**src/rtl/imem_boot_loader.sv**
```systemverilog
// Boot loader: assembles big-endian words from a host byte stream, writes them to
// instruction memory and releases the core once the XOR checksum matches.
// Optional macro IMEM_BOOT_RELOAD_EN adds a reload input to restart from DONE/ERR.
module imem_boot_loader #(
    parameter int ADDR_WIDTH = 8,
    parameter int MAX_WORDS  = 256
) (
    input  logic                  clk,
    input  logic                  reset,
`ifdef IMEM_BOOT_RELOAD_EN
    input  logic                  reload,
`endif
    input  logic                  rx_valid,
    input  logic [7:0]            rx_data,
    output logic                  rx_ready,
    output logic                  imem_we,
    output logic [ADDR_WIDTH-1:0] imem_addr,
    output logic [31:0]           imem_wdata,
    output logic                  cpu_hold,
    output logic                  done,
    output logic                  error
);

    localparam logic [2:0] S_LEN_HI = 3'd0;
    localparam logic [2:0] S_LEN_LO = 3'd1;
    localparam logic [2:0] S_DATA   = 3'd2;
    localparam logic [2:0] S_CSUM   = 3'd3;
    localparam logic [2:0] S_DONE   = 3'd4;
    localparam logic [2:0] S_ERR    = 3'd5;

    logic [2:0]            state_q, state_d;
    logic [15:0]           len_q, len_d;
    logic [15:0]           wcnt_q, wcnt_d;
    logic [1:0]            bcnt_q, bcnt_d;
    logic [23:0]           asm_q, asm_d;
    logic [7:0]            csum_q, csum_d;
    logic                  we_q, we_d;
    logic [ADDR_WIDTH-1:0] addr_q, addr_d;
    logic [31:0]           wdata_q, wdata_d;

    logic        accept;
    logic [15:0] len_full;

    assign rx_ready   = (state_q == S_LEN_HI) || (state_q == S_LEN_LO) ||
                        (state_q == S_DATA)   || (state_q == S_CSUM);
    assign accept     = rx_valid && rx_ready;
    assign len_full   = {len_q[15:8], rx_data};
    assign imem_we    = we_q;
    assign imem_addr  = addr_q;
    assign imem_wdata = wdata_q;
    assign cpu_hold   = (state_q != S_DONE);
    assign done       = (state_q == S_DONE);
    assign error      = (state_q == S_ERR);

    always_comb begin
        state_d = state_q;
        len_d   = len_q;
        wcnt_d  = wcnt_q;
        bcnt_d  = bcnt_q;
        asm_d   = asm_q;
        csum_d  = csum_q;
        we_d    = 1'b0;
        addr_d  = addr_q;
        wdata_d = wdata_q;
        case (state_q)
            S_LEN_HI: begin
                if (accept) begin
                    len_d   = {rx_data, 8'h00};
                    csum_d  = csum_q ^ rx_data;
                    state_d = S_LEN_LO;
                end
            end
            S_LEN_LO: begin
                if (accept) begin
                    len_d  = len_full;
                    csum_d = csum_q ^ rx_data;
                    if (len_full > 16'(MAX_WORDS))
                        state_d = S_ERR;
                    else if (len_full == 16'd0)
                        state_d = S_CSUM;
                    else
                        state_d = S_DATA;
                end
            end
            S_DATA: begin
                if (accept) begin
                    csum_d = csum_q ^ rx_data;
                    bcnt_d = bcnt_q + 2'd1;
                    if (bcnt_q == 2'd3) begin
                        // Word complete: register the write so it lands next cycle.
                        we_d    = 1'b1;
                        addr_d  = wcnt_q[ADDR_WIDTH-1:0];
                        wdata_d = {asm_q, rx_data};
                        wcnt_d  = wcnt_q + 16'd1;
                        if (wcnt_q == len_q - 16'd1)
                            state_d = S_CSUM;
                    end else begin
                        asm_d = {asm_q[15:0], rx_data};
                    end
                end
            end
            S_CSUM: begin
                if (accept)
                    state_d = (rx_data == csum_q) ? S_DONE : S_ERR;
            end
            S_DONE, S_ERR: begin
`ifdef IMEM_BOOT_RELOAD_EN
                if (reload) begin
                    state_d = S_LEN_HI;
                    len_d   = 16'd0;
                    wcnt_d  = 16'd0;
                    bcnt_d  = 2'd0;
                    asm_d   = 24'd0;
                    csum_d  = 8'd0;
                end
`endif
            end
            default: state_d = S_ERR;
        endcase
    end

    always_ff @(posedge clk or negedge reset) begin
        if (!reset) begin
            state_q <= S_LEN_HI;
            len_q   <= 16'd0;
            wcnt_q  <= 16'd0;
            bcnt_q  <= 2'd0;
            asm_q   <= 24'd0;
            csum_q  <= 8'd0;
            we_q    <= 1'b0;
            addr_q  <= '0;
            wdata_q <= 32'd0;
        end else begin
            state_q <= state_d;
            len_q   <= len_d;
            wcnt_q  <= wcnt_d;
            bcnt_q  <= bcnt_d;
            asm_q   <= asm_d;
            csum_q  <= csum_d;
            we_q    <= we_d;
            addr_q  <= addr_d;
            wdata_q <= wdata_d;
        end
    end

endmodule

```
**config.mk**
```make
export PLATFORM = asap7
export DESIGN_NAME = imem_boot_loader
export DESIGN_NICKNAME = d
export VERILOG_FILES = /design/src/rtl/imem_boot_loader.sv
export SDC_FILE = /design/constraint.sdc
export NUM_CORES = 1
export LEC_CHECK = 0
export BUFFER_PORTS_ARGS = -buffer_cell BUFx2_ASAP7_75t_R
export CAP_MARGIN = 0
export CORE_MARGIN = 0.75
export CORE_UTILIZATION = 55
export CORNER = TC
export CTS_CLUSTER_DIAMETER = 30
export DETAILED_ROUTE_END_ITERATION = 10
export PLACE_DENSITY = 0.79
export SKIP_LAST_GASP = 1
export SLEW_MARGIN = 40
export SYNTH_ARGS = -nofsm -noshare
export SYNTH_HDL_FRONTEND = slang
export SYNTH_SLANG_ARGS = --single-unit
```
**constraint.sdc**
```tcl
# times in ps, capacitances in fF
create_clock -name clk -period 462 [get_ports clk]
set_clock_uncertainty 20 [all_clocks]
set_input_delay 69.3 -clock clk [delete_from_list [all_inputs] [get_ports clk]]
set_output_delay 69.3 -clock clk [all_outputs]
set_load 2 [all_outputs]
```
**asap7_excerpts/config.mk**
```make
# Some lines of asap7/config.mk
# A value set with ?= is a default, which the design's own settings replace.
export DONT_USE_CELLS          = *x1p*_ASAP7* *xp*_ASAP7*
export DONT_USE_CELLS          += SDF* ICG*
export PLACE_DENSITY ?= 0.60
export MIN_ROUTING_LAYER       ?= M2
export MIN_CLK_ROUTING_LAYER   ?= M4
export MAX_ROUTING_LAYER       ?= M7
```
**asap7_excerpts/tech.lef**
```lef
# Some lines of asap7/lef/asap7_tech_1x_201209.lef
LAYER M2
  TYPE ROUTING ;
  DIRECTION HORIZONTAL ;
  WIDTH 0.018 ;
  PITCH 0.045 0.036 ;
END M2
LAYER M3
  TYPE ROUTING ;
  DIRECTION VERTICAL ;
  PITCH 0.036 ;
  WIDTH 0.018 ;
END M3
LAYER M4
  TYPE ROUTING ;
  DIRECTION HORIZONTAL ;
  PITCH 0.048 ;
  WIDTH 0.024 ;
END M4
LAYER M5
  TYPE ROUTING ;
  DIRECTION VERTICAL ;
  PITCH 0.048 ;
  WIDTH 0.024 ;
END M5
LAYER M6
  TYPE ROUTING ;
  DIRECTION HORIZONTAL ;
  PITCH 0.064 ;
  WIDTH 0.032 ;
END M6
LAYER M7
  TYPE ROUTING ;
  DIRECTION VERTICAL ;
  PITCH 0.064 ;
  WIDTH 0.032 ;
  TYPE ROUTING ;
  DIRECTION VERTICAL ;
END M7
# Some lines of asap7/lef/asap7sc7p5t_28_R_1x_220121a.lef
SITE asap7sc7p5t
  CLASS CORE ;
  SIZE 0.054 BY 0.270 ;
END asap7sc7p5t
```
**asap7_excerpts/setRC.tcl**
```tcl
# Some lines of asap7/setRC.tcl
# kohm/um and fF/um, for estimates until the routed wires are extracted.
set_layer_rc -layer M2 -resistance 4.62311E-02 -capacitance 1.84542E-01
set_layer_rc -layer M3 -resistance 3.63251E-02 -capacitance 1.53955E-01
set_layer_rc -layer M4 -resistance 2.03083E-02 -capacitance 1.89434E-01
set_layer_rc -layer M5 -resistance 1.93005E-02 -capacitance 1.71593E-01
set_layer_rc -layer M6 -resistance 1.18619E-02 -capacitance 1.76146E-01
set_layer_rc -layer M7 -resistance 1.25311E-02 -capacitance 1.47030E-01
set_wire_rc -signal -resistance 3.23151E-02 -capacitance 1.73323E-01
set_wire_rc -clock -resistance 5.13971E-02 -capacitance 1.44549E-01
```
**asap7_excerpts/cells.lib**
```liberty
/* Parts of the Liberty data used for synthesis and timing (excerpt, values as in the source). It
   holds, for a selection of cell families, the type with the most instances after synthesis of the
   first run. Some cells of the worst setup path after layout of the first run are included. Some of
   that path's arcs have their delay table, with only the index points near the path's slews and
   loads. Where several tables fit an arc's edges, the slowest sets its delay; tables that set no
   delay on this path are left out. Units and nominal conditions, the same in each file, are given
   once. Everything else is left out. */
/* asap7/lib/NLDM/asap7sc7p5t_INVBUF_RVT_TT_nldm_220122.lib.gz */
library (asap7sc7p5t_INVBUF_RVT_TT_nldm_211120) {
  delay_model : table_lookup;
  capacitive_load_unit (1,ff);
  leakage_power_unit : "1pW";
  time_unit : "1ps";
  voltage_unit : "1V";
  nom_temperature : 25;
  nom_voltage : 0.7;
  operating_conditions (PVT_0P7V_25C) {
    process : 1;
    temperature : 25;
    voltage : 0.7;
  }
  cell (INVx1_ASAP7_75t_R) {
    area : 0.04374;
    leakage_power () {
      value : 51.1588;
    }
    pin (Y) {
      direction : output;
      function : "!A";
    }
    pin (A) {
      direction : input;
      capacitance : 0.619928;
    }
  }
}
/* asap7/lib/NLDM/asap7sc7p5t_OA_RVT_TT_nldm_211120.lib.gz */
library (asap7sc7p5t_OA_RVT_TT_nldm_211120) {
  cell (OA21x2_ASAP7_75t_R) {
    area : 0.10206;
    leakage_power () {
      value : 177.822;
    }
    pin (Y) {
      direction : output;
      function : "(A1 * B) + (A2 * B)";
    }
    pin (A1) {
      direction : input;
      capacitance : 0.554684;
    }
    pin (A2) {
      direction : input;
      capacitance : 0.584891;
    }
    pin (B) {
      direction : input;
      capacitance : 0.572654;
    }
  }
}
/* asap7/lib/NLDM/asap7sc7p5t_SEQ_RVT_TT_nldm_220123.lib */
library (asap7sc7p5t_SEQ_RVT_TT_nldm_220123) {
  lu_table_template (delay_template_7x7) {
    variable_1 : input_net_transition;
    variable_2 : total_output_net_capacitance;
  }
  cell (DFFASRHQNx1_ASAP7_75t_R) {
    area : 0.37908;
    leakage_power () {
      value : 288.555;
    }
    pin (QN) {
      direction : output;
      function : "IQN";
      timing () {
        related_pin : "CLK";
        timing_sense : non_unate;
        timing_type : rising_edge;
        cell_rise (delay_template_7x7) {
          index_1 ("20, 40");
          index_2 ("2.88, 5.76, 11.52");
          values ( \
            "70.0939, 84.197, 108.496", \
            "75.668, 89.7751, 114.05" \
          );
        }
      }
    }
    pin (CLK) {
      direction : input;
      capacitance : 0.462899;
    }
    pin (D) {
      direction : input;
      capacitance : 0.561679;
    }
    pin (RESETN) {
      direction : input;
      capacitance : 0.73979;
    }
    pin (SETN) {
      direction : input;
      capacitance : 1.07945;
    }
    ff (IQN,IQNN) {
      clear : "!SETN";
      clocked_on : "CLK";
      next_state : "!D";
      preset : "!RESETN";
    }
  }
}
/* asap7/lib/NLDM/asap7sc7p5t_SIMPLE_RVT_TT_nldm_211120.lib.gz */
library (asap7sc7p5t_SIMPLE_RVT_TT_nldm_211120) {
  lu_table_template (delay_template_7x7_x1) {
    variable_1 : input_net_transition;
    variable_2 : total_output_net_capacitance;
  }
  cell (NAND2x1_ASAP7_75t_R) {
    area : 0.08748;
    leakage_power () {
      value : 91.2355;
    }
    pin (Y) {
      direction : output;
      function : "(!A) + (!B)";
    }
    pin (A) {
      direction : input;
      capacitance : 0.990183;
    }
    pin (B) {
      direction : input;
      capacitance : 0.990331;
    }
  }
  cell (NAND2x2_ASAP7_75t_R) {
    area : 0.1458;
    pin (Y) {
      direction : output;
      function : "(!A) + (!B)";
      timing () {
        related_pin : "B";
        timing_sense : negative_unate;
        timing_type : combinational;
        cell_fall (delay_template_7x7_x1) {
          index_1 ("40, 80, 160");
          index_2 ("2.88, 5.76, 11.52");
          values ( \
            "17.0663, 23.338, 32.9277", \
            "21.5632, 30.1308, 43.3229", \
            "26.8865, 38.7054, 56.6255" \
          );
        }
      }
    }
    pin (A) {
      direction : input;
      capacitance : 1.92205;
    }
    pin (B) {
      direction : input;
      capacitance : 2.03952;
    }
  }
  cell (OR4x1_ASAP7_75t_R) {
    area : 0.10206;
    pin (Y) {
      direction : output;
      function : "(A) + (B) + (C) + (D)";
      timing () {
        related_pin : "C";
        timing_sense : positive_unate;
        timing_type : combinational;
        cell_fall (delay_template_7x7_x1) {
          index_1 ("40, 80, 160");
          index_2 ("1.44, 2.88, 5.76, 11.52");
          values ( \
            "46.9748, 53.553, 64.5761, 84.3151", \
            "53.1594, 59.9944, 71.2785, 91.1183", \
            "62.252, 69.3914, 80.9664, 101.113" \
          );
        }
      }
      timing () {
        related_pin : "D";
        timing_sense : positive_unate;
        timing_type : combinational;
        cell_fall (delay_template_7x7_x1) {
          index_1 ("20, 40, 80");
          index_2 ("0.72, 1.44, 2.88, 5.76, 11.52");
          values ( \
            "39.549, 43.6281, 50.2253, 61.2706, 80.98", \
            "42.9612, 47.0284, 53.5922, 64.6341, 84.3385", \
            "47.8582, 52.0525, 58.8766, 70.0989, 89.9795" \
          );
        }
      }
    }
    pin (A) {
      direction : input;
      capacitance : 0.596175;
    }
    pin (B) {
      direction : input;
      capacitance : 0.551855;
    }
    pin (C) {
      direction : input;
      capacitance : 0.547777;
    }
    pin (D) {
      direction : input;
      capacitance : 0.567232;
    }
  }
  cell (XOR2x2_ASAP7_75t_R) {
    area : 0.16038;
    pin (Y) {
      direction : output;
      function : "(A * !B) + (!A * B)";
      timing () {
        related_pin : "B";
        timing_sense : negative_unate;
        timing_type : combinational;
        when : "A";
        cell_rise (delay_template_7x7_x1) {
          index_1 ("5, 10, 20");
          index_2 ("1.44, 2.88, 5.76");
          values ( \
            "32.5345, 36.3248, 42.84", \
            "34.2749, 38.0655, 44.5554", \
            "37.7394, 41.5295, 48.0387" \
          );
        }
      }
    }
    pin (A) {
      direction : input;
      capacitance : 0.920837;
    }
    pin (B) {
      direction : input;
      capacitance : 0.972031;
    }
  }
}
```
== Cells and area after synthesis of the first run, for the excerpt's cell types ==
Instances and area
  DFFASRHQNx1: number 110, area 41.699 µm²
  INVx1: number 66, area 2.887 µm²
  OA21x2: number 38, area 3.878 µm²
  NAND2x1: number 38, area 3.324 µm²
  XOR2x2: number 16, area 2.566 µm²
  OR4x1: number 12, area 1.225 µm²
  NAND2x2: number 1, area 0.146 µm²
  types not in the excerpt (25): number 234, area 24.844 µm²
  total: number 515, area 80.569 µm²

== Worst setup path after layout of the first run, arc by arc ==
Extracted parasitics: loads include the wires, and delays are computed at the effective capacitance, not at the whole load.
Launch
  kind: reg-to-reg
  clock arrival at the launching flip-flop: 68.2 ps
Arcs
  DFFASRHQNx1: timing arc CLK to QN, edge in and out rise to rise, wire delay to the input 0.0 ps, input slew 32.6 ps, output load 5.97 fF, cell delay 88.5 ps, output arrival 156.6 ps
  NAND2x2: timing arc B to Y, edge in and out rise to fall, wire delay to the input 0.3 ps, input slew 66.4 ps, output load 3.73 fF, cell delay 22.2 ps, output arrival 179.1 ps
  OR4x1: timing arc D to Y, edge in and out fall to fall, wire delay to the input 0.4 ps, input slew 27.8 ps, output load 4.75 fF, cell delay 58.2 ps, output arrival 237.7 ps
  OR4x1: timing arc C to Y, edge in and out fall to fall, wire delay to the input 1.0 ps, input slew 43.9 ps, output load 4.02 fF, cell delay 58.4 ps, output arrival 297.1 ps
  OR4x1: timing arc D to Y, edge in and out fall to fall, wire delay to the input 0.2 ps, input slew 38.4 ps, output load 4.18 fF, cell delay 57.9 ps, output arrival 355.2 ps
  OR4x1: timing arc D to Y, edge in and out fall to fall, wire delay to the input 0.8 ps, input slew 40.1 ps, output load 1.34 fF, cell delay 46.4 ps, output arrival 402.4 ps
  XOR2x2: timing arc B to Y, edge in and out fall to rise, wire delay to the input 0.2 ps, input slew 19.1 ps, output load 0.65 fF, cell delay 35.3 ps, output arrival 437.9 ps
At the end point
  arrival time: 437.9 ps
  data required time: 493.6 ps
  slack: 55.7 ps

==> results of run 1 <==
-- layout by cell type (no fill, tap or decap), drive strengths merged, types with 23 or more instances in the layout --
cell type	instances
TIEHI	110
XNOR2	31
INV	68
DFFASRHQN	110
OA21	38
AO21	29
AND2	37
NAND2	39
NOR2	23
BUF	73
-- registers in the layout, summed over array words and instances (netlist names) --
name,flops
asm_q,24
bcnt_q,2
csum_q,8
imem_addr,8
imem_wdata,32
imem_we,1
len_q,16
state_q,3
wcnt_q,16
-- how the worst max path moves through the flow --
stage	endpoint	cells after the start	slack, ps
2_1_floorplan	wcnt_q[13]	7	75
3_3_place_gp	wcnt_q[13]	6	74
3_5_place_dp	wcnt_q[13]	6	65
4_1_cts	wcnt_q[13]	6	59
5_1_grt	wcnt_q[13]	6	51
6_report	wcnt_q[13]	6	56
-- stage by stage --
step           instance area [sq um]  utilization  std cells
3_3_place_gp                    91.1        0.634        752
3_5_place_dp                    91.1        0.634        752
5_1_grt                         93.3        0.649        768
6_report                        93.3        0.649        768
2_1_floorplan                   85.3            -        624
4_1_cts                         93.3        0.649        768
-- cells by family after synthesis --
group,count (synthesis),synth area share
AND/OR/NAND/NOR,163,0.189
flip-flops,110,0.518
AO/OA/AOI/OAI,107,0.144
buffers and inverters,87,0.0559
XOR/XNOR,47,0.0936
other,1,0.000543
-- power by group --
| group | internal [uW] | switching, uW | leakage [uW] |
|---|---|---|---|
| Combinational | 19.3 | 28.2 | 0.0434 |
| Sequential | 226 | 5.31 | 0.0205 |
| Clock | 59.9 | 95.6 | 0.00224 |
-- routing by layer --
layer / global-route usage / wire length, um / up-vias
M4: 0.0260 / 132 / 39
M5: 0.0233 / 31 / 0
M1: - / - / 1894
M6: 0 / 0 / 0
M7: 0 / 0 / -
M2: 0.221 / 494 / 2812
M3: 0.185 / 680 / 293
-- final cells by class --
cell class / instances / share of cell area
Tie cell: 110 / 0.0516
Multi-Input combinational cell: 317 / 0.368
Inverter: 66 / 0.0311
Timing Repair Buffer: 61 / 0.0513
Tap cell: 88 / 0.0275
Clock buffer: 12 / 0.0147
Clock inverter: 4 / 0.00922
Sequential cell: 110 / 0.447
==> flow_metrics.py, run 1 <==
metrics = {
    "timing": {
        "max_clock_freq_mhz": 2460,
        "grt_setup_unrepaired": "false",
        "whs_ps": -2.49,
        "final_max_slew_viol_count": 0,
        "finalCritPeriodShare": 0.880,
        "period_needed_ps": 406,
        "slew_headroom": 0.422,
        "setup_violations": 0,
        "setup_tns_ps": 0,
        "tightest_slew_ps": 185,
        "finalHoldViolCount": 3,
        "fin_ws_ps": 55.7,
    },
    "floorplan": {
        "ios": 56,
        "fp-row-count": 44,
        "fp.dieArea_sq_um": 185,
        "core_area_sq_um": 144,
        "die_w_um": 13.6,
        "start_util": 0.561,
        "die_h_um": 13.6,
    },
    "critical_path": {
        "rr_startpoint": "state_q[0]",
        "required_ps": 494,
        "path_common_cell": "OR4x1",
        "cp.buffers_inverters": 0,
        "critPathMaxStageDelay_ps": 88,
        "path_max_fanout": 6,
        "reg2reg_depth": 6,
        "r2r_setup_slack_ps": 56,
        "worstReg2RegEnd": "wcnt_q[13]",
        "critPathLaunch": "state_q[0]",
        "slowest_stage": "DFFASRHQNx1",
        "critPathKind": "reg2reg",
        "critical_path.cell_chain": "NAND2x2 > OR4x1 > OR4x1 > OR4x1 > OR4x1 > XOR2x2",
        "crit_arrival_ps": 438,
        "cp_top_family": "simple AND/OR/NAND/NOR gates",
        "startpoint_type": "flop",
        "crit_path_end_kind": "flop",
    },
    "logic_synthesis": {
        "synth_most_common_cell": "DFFASRHQNx1",
        "yosysWarningCount": 1,
        "synthDominantCellAreaShare": 0.518,
        "syn_area_sq_um": 80.6,
        "ys_seq_area_frac": 0.518,
        "synth_async_sr_flop_share": 1.00,
        "ys.flop_type": "DFFASRHQNx1",
        "synth_common_cells": "110 x DFFASRHQNx1, 66 x INVx1, 38 x NAND2x1, 38 x OA21x2, 37 x AND2x2",
        "ys_types": 32,
        "netlist_instances": 515,
        "synth_top_cell_by_area": "DFFASRHQNx1",
        "synth-seq-cells": 110,
        "avgSynthCellArea_sq_um": 0.156,
        "synth.top_cells.by_area": "DFFASRHQNx1 52%, XNOR2x2 6.2%, OA21x2 4.8%",
    },
    "detailed_routing": {
        "ant_nets": 0,
        "wl_per_cell_um": 1.74,
        "vias": 5038,
        "vias_per_cell": 6.56,
        "first_iter_violations": 133,
        "routed_wl_um": 1340,
        "drc": 0,
        "dr.pass1.iters": 3,
    },
    "clock_network": {
        "tritoncts": "built",
        "clk_pin_slew_ps": 33,
        "htree_levels": 3,
        "cts_made_buffers": 9,
        "cts.sinks": 110,
        "postCtsSetupRepairBufs": 0,
        "cts_buffer_depth": 2,
        "cts_root_buf": "BUFx4",
        "clkLatencyLatePin_ps": 68,
        "cts_hold_buf": 0,
        "cts_resized": 0,
    },
    "pwr": {
        "power_uw": 435,
        "p_per_area_nw_per_um2": 4660,
        "p_leak_uw": 0.0662,
        "ir_worst_vdd_v": 0.00157,
    },
    "run_status": {
        "outcome": "finished, violations left",
        "violations": "negative hold slack",
    },
    "run": {
        "drv_cap": 0,
    },
    "placement": {
        "dp_slack_ps": 65.4,
        "port_buffers": 55,
        "dp_hpwl_um": 989,
        "gp_congestion": 0.577,
    },
    "layout": {
        "final_nets": 686,
        "fillers": 723,
        "diodes": 0,
        "multi_input_comb_area_sq_um": 34.3,
        "area_delta_synth_final_pct": 15.8,
        "drive_gt1_frac": 0.310,
        "regArea_sq_um": 41.7,
    },
    "global_routing": {
        "grt_max_degree": 59,
        "grt_util_all_layers": 0.0926,
        "grt_pass1_wl_um": 2160,
        "first_global_vias": 4536,
        "gr-total-overflow": 0,
    },
    "hold_path": {
        "hp-class": "in2async",
    },
}
(Power assumes the default switching activity.)
==> run 2: changes to the inputs <==
RECOVER_POWER = 25   (was not set)
==> flow_metrics.py, run 2 (synthesis results as in run 1) <==
metrics = {
    "floorplan": {
        "fp-row-count": 44,
        "die_h_um": 13.6,
        "start_util": 0.561,
        "core_area_sq_um": 144,
        "ios": 56,
        "fp.dieArea_sq_um": 185,
        "die_w_um": 13.6,
    },
    "global_routing": {
        "first_global_vias": 4536,
        "grt_pass1_wl_um": 2160,
        "grt_util_all_layers": 0.0926,
        "grt_max_degree": 59,
        "gr-total-overflow": 0,
    },
    "layout": {
        "fillers": 725,
        "drive_gt1_frac": 0.310,
        "fin_util": 0.648,
        "regArea_sq_um": 41.7,
        "most-common-layout-cells": "110 x DFFASRHQNx1, 110 x TIEHIx1, 65 x INVx1, 57 x BUFx2",
        "area_delta_synth_final_pct": 15.6,
        "stdcell_count": 768,
        "largest_register_ffs": 32,
        "diodes": 0,
        "final_nets": 686,
        "multi_input_comb_area_sq_um": 34.3,
    },
    "detailed_routing": {
        "wl_per_cell_um": 1.74,
        "first_iter_violations": 144,
        "vias": 5010,
        "ant_nets": 0,
        "routed_wl_um": 1330,
        "dr.pass1.iters": 3,
        "vias_per_cell": 6.52,
        "drc": 0,
    },
    "clock_network": {
        "cts_hold_buf": 0,
        "cts_resized": 0,
        "tritoncts": "built",
        "htree_levels": 3,
        "cts.sinks": 110,
        "cts_root_buf": "BUFx4",
        "postCtsSetupRepairBufs": 0,
        "clkLatencyLatePin_ps": 68,
        "cts_made_buffers": 9,
        "cts_buffer_depth": 2,
        "clk_pin_slew_ps": 32,
    },
    "placement": {
        "dp.cells": 752,
        "gp_congestion": 0.577,
        "dp_hpwl_um": 989,
        "port_buffers": 55,
    },
    "timing": {
        "max_clock_freq_mhz": 2470,
        "tightest_slew_ps": 249,
        "finalHoldViolCount": 0,
        "grt_setup_unrepaired": "false",
        "whs_ps": 8.32,
        "finalCritPeriodShare": 0.877,
        "setup_tns_ps": 0,
        "slew_headroom": 0.220,
        "setup_violations": 0,
        "period_needed_ps": 405,
        "final_max_slew_viol_count": 0,
    },
    "critical_path": {
        "cp_top_family": "simple AND/OR/NAND/NOR gates",
        "critPathMaxStageDelay_ps": 88,
        "startpoint_type": "flop",
        "slowest_stage": "DFFASRHQNx1",
        "required_ps": 494,
        "critical_path.cell_chain": "NAND2x2 > OR4x1 > OR4x1 > OR4x1 > OR4x1 > XOR2x2",
        "crit_arrival_ps": 437,
        "cp.buffers_inverters": 0,
        "crit_path_end_kind": "flop",
        "critPathKind": "reg2reg",
        "path_common_cell": "OR4x1",
        "path_max_fanout": 6,
    },
    "pwr": {
        "p_leak_uw": 0.0659,
        "power_uw": 434,
        "p_per_area_nw_per_um2": 4660,
        "ir_worst_vdd_v": 0.00156,
    },
    "hold_path": {
        "hp-class": "in2reg",
    },
    "run": {
        "drv_cap": 0,
    },
    "run_status": {
        "outcome": "finished, final reports clean",
    },
}
==> run 2: final timing paths <==
kind	slack [ps]	start	cells after the start	end
max in group asynchronous	191	reset	2	asm_q[23]
setup / recovery	57	state_q[0]	6	wcnt_q[13]
hold reg to reg	36	imem_addr[0]	1	imem_addr[0]
min in group asynchronous	23	reset	1	imem_wdata[31]
hold / removal	8	rx_data[2]	2	len_q[10]
setup reg to reg	57	state_q[0]	6	wcnt_q[13]
==> run 2: area by class of cell <==
cell class	count	area share
sequential	110	0.448
multi-input combinational	317	0.368
tie	110	0.0516
timing repair buffer	61	0.0498
inverter	66	0.0311
tap	88	0.0275
clock buffer	12	0.0147
clock inverter	4	0.00923
==> run 2: where the power goes <==
group          switching (uW)  total [uW]  internal (uW)
clock network            95.5         155           59.9
registers                5.30         232            227
logic                    28.1        47.0           18.9
==> run 2: metal layers <==
| layer | GRT usage | routed length [um] |
|---|---|---|
| M2 | 0.221 | 494 |
| M3 | 0.185 | 679 |
| M4 | 0.0260 | 129 |
| M5 | 0.0233 | 31 |
| M6 | 0 | 0 |
| M7 | 0 | 0 |
==> run 2: stage by stage <==
step / area, sq um / setup slack (ps)
2_1_floorplan: 85.3 / 75.3
3_3_place_gp: 91.1 / 73.9
3_5_place_dp: 91.1 / 65.4
4_1_cts: 93.3 / 58.7
5_1_grt: 93.2 / 50.8
6_report: 93.2 / 57.0
==> run 3: changes to the inputs <==
CELL_PAD_IN_SITES_DETAIL_PLACEMENT = 0   (was not set)
CELL_PAD_IN_SITES_GLOBAL_PLACEMENT = 1   (was not set)
CORE_UTILIZATION = 49   (was 55)
PLACE_DENSITY = 0.84   (was 0.79)
==> flow_metrics.py, run 3 (synthesis results as in run 1) <==
metrics = {
    "run_status": {
        "outcome": "finished, violations left",
        "violations": "max-slew violations",
    },
    "floorplan": {
        "ios": 56,
        "start_util": 0.496,
        "fp-row-count": 47,
        "fp.dieArea_sq_um": 205,
        "die_w_um": 14.3,
        "core_area_sq_um": 162,
        "die_h_um": 14.3,
    },
    "clock_network": {
        "cts_root_buf": "BUFx4",
        "cts_resized": 0,
        "cts.sinks": 110,
        "tritoncts": "built",
        "clk_pin_slew_ps": 30,
        "clkLatencyLatePin_ps": 67,
        "htree_levels": 3,
        "cts_made_buffers": 9,
        "cts_buffer_depth": 2,
        "postCtsSetupRepairBufs": 0,
    },
    "critical_path": {
        "crit_path_end_kind": "flop",
        "path_max_fanout": 6,
        "startpoint_type": "flop",
        "crit_arrival_ps": 435,
        "required_ps": 492,
        "critPathKind": "reg2reg",
    },
    "detailed_routing": {
        "vias_per_cell": 6.47,
        "ant_nets": 0,
        "drc": 0,
        "routed_wl_um": 1370,
        "first_iter_violations": 128,
        "vias": 5014,
        "wl_per_cell_um": 1.77,
        "dr.pass1.iters": 4,
    },
    "layout": {
        "diodes": 0,
        "largest_register_ffs": 32,
        "area_delta_synth_final_pct": 15.2,
        "fillers": 864,
        "final_nets": 688,
        "stdcell_count": 775,
        "drive_gt1_frac": 0.311,
        "most-common-layout-cells": "110 x DFFASRHQNx1, 110 x TIEHIx1, 65 x INVx1, 60 x BUFx2",
    },
    "timing": {
        "grt_setup_unrepaired": "false",
        "final_max_slew_viol_count": 84,
        "finalCritPeriodShare": 0.875,
        "max_clock_freq_mhz": 2470,
        "fin_ws_ps": 57.7,
        "slew_headroom": -0.224,
        "setup_violations": 0,
        "period_needed_ps": 404,
        "setup_tns_ps": 0,
        "finalHoldViolCount": 0,
        "tightest_slew_ps": 392,
    },
    "placement": {
        "dp_slack_ps": 64.0,
        "port_buffers": 55,
        "gp_congestion": 0.554,
        "dp_hpwl_um": 996,
        "dp.cells": 758,
    },
    "pwr": {
        "p_per_area_nw_per_um2": 4610,
        "p_leak_uw": 0.0656,
        "ir_worst_vdd_v": 0.00147,
    },
    "hold_path": {
        "hp-class": "in2reg",
    },
    "global_routing": {
        "first_global_vias": 4664,
        "grt_util_all_layers": 0.0846,
        "grt_pass1_wl_um": 2250,
        "grt_max_degree": 84,
        "gr-total-overflow": 0,
    },
    "run": {
        "drv_cap": 0,
    },
}
-- run 3: changes by cell type in the layout (fill, tap and decap cells not counted), sizes merged --
cell     delta
BUF         +3
CKINVDC     -2
-- run 3: layout make-up --
| cell class | count | area, sq um | area share |
|---|---|---|---|
| Clock inverter | 2 | 0.175 | 0.00188 |
| Inverter | 66 | 2.90 | 0.0313 |
| Multi-Input combinational cell | 317 | 34.3 | 0.370 |
| Tie cell | 110 | 4.81 | 0.0518 |
| Timing Repair Buffer | 63 | 4.72 | 0.0509 |
| Tap cell | 94 | 2.74 | 0.0295 |
| Sequential cell | 110 | 41.7 | 0.449 |
| Clock buffer | 13 | 1.47 | 0.0159 |
-- run 3: where the power goes --
| part | total [uW] | internal, uW | switching [uW] |
|---|---|---|---|
| clock | 148 | 59.8 | 88.2 |
| combinational | 47.4 | 19.1 | 28.2 |
| sequential | 232 | 227 | 5.30 |
| total | 428 | 306 | 122 |
-- run 3: layer usage --
metal	wire, um	vias up	part of all wire	global-route usage
M7	0	-	0	0
M6	0	0	0	0
M5	32	0	0.023	0.0253
M4	100	34	0.073	0.0184
M3	677	243	0.49	0.167
M2	557	2840	0.41	0.204
M1	-	1897	-	-
-- run 3: through the flow --
step | area (sq um) | utilization | power, uW | hold WS [ps]
3_5_place_dp | 91.1 | 0.561 | 286 | 40.4
2_1_floorplan | 85.3 | - | 269 | 28.1
3_3_place_gp | 91.1 | 0.561 | 286 | 38.1
5_1_grt | 92.8 | 0.572 | 441 | 7.55
4_1_cts | 92.9 | 0.572 | 430 | 0.0342
6_report | 92.8 | 0.572 | 428 | 13.1
-- run 3: timing repair --
item,CTS,global route
hold endpoints to repair,27,1
hold buffers,1,1
setup endpoints to repair,0,0
-- run 3: critical path: stages (launching register included) --
cell and delay [ps]:
DFFASRHQNx1 88, NAND2x2 22, OR4x1 58, OR4x1 59, OR4x1 58, OR4x1 45
XOR2x2 35
-- run 3: path summary, 6_finish.rpt --
kind,from,end,slack (ps),cells past startpoint
min reg2reg,asm_q[11],asm_q[19],38,1
max in group asynchronous,reset,len_q[12],168,4
min in group asynchronous,reset,imem_addr[3],27,3
max,state_q[0],wcnt_q[13],58,6
max reg2reg,state_q[0],wcnt_q[13],58,6
min,rx_data[3],asm_q[3],13,2
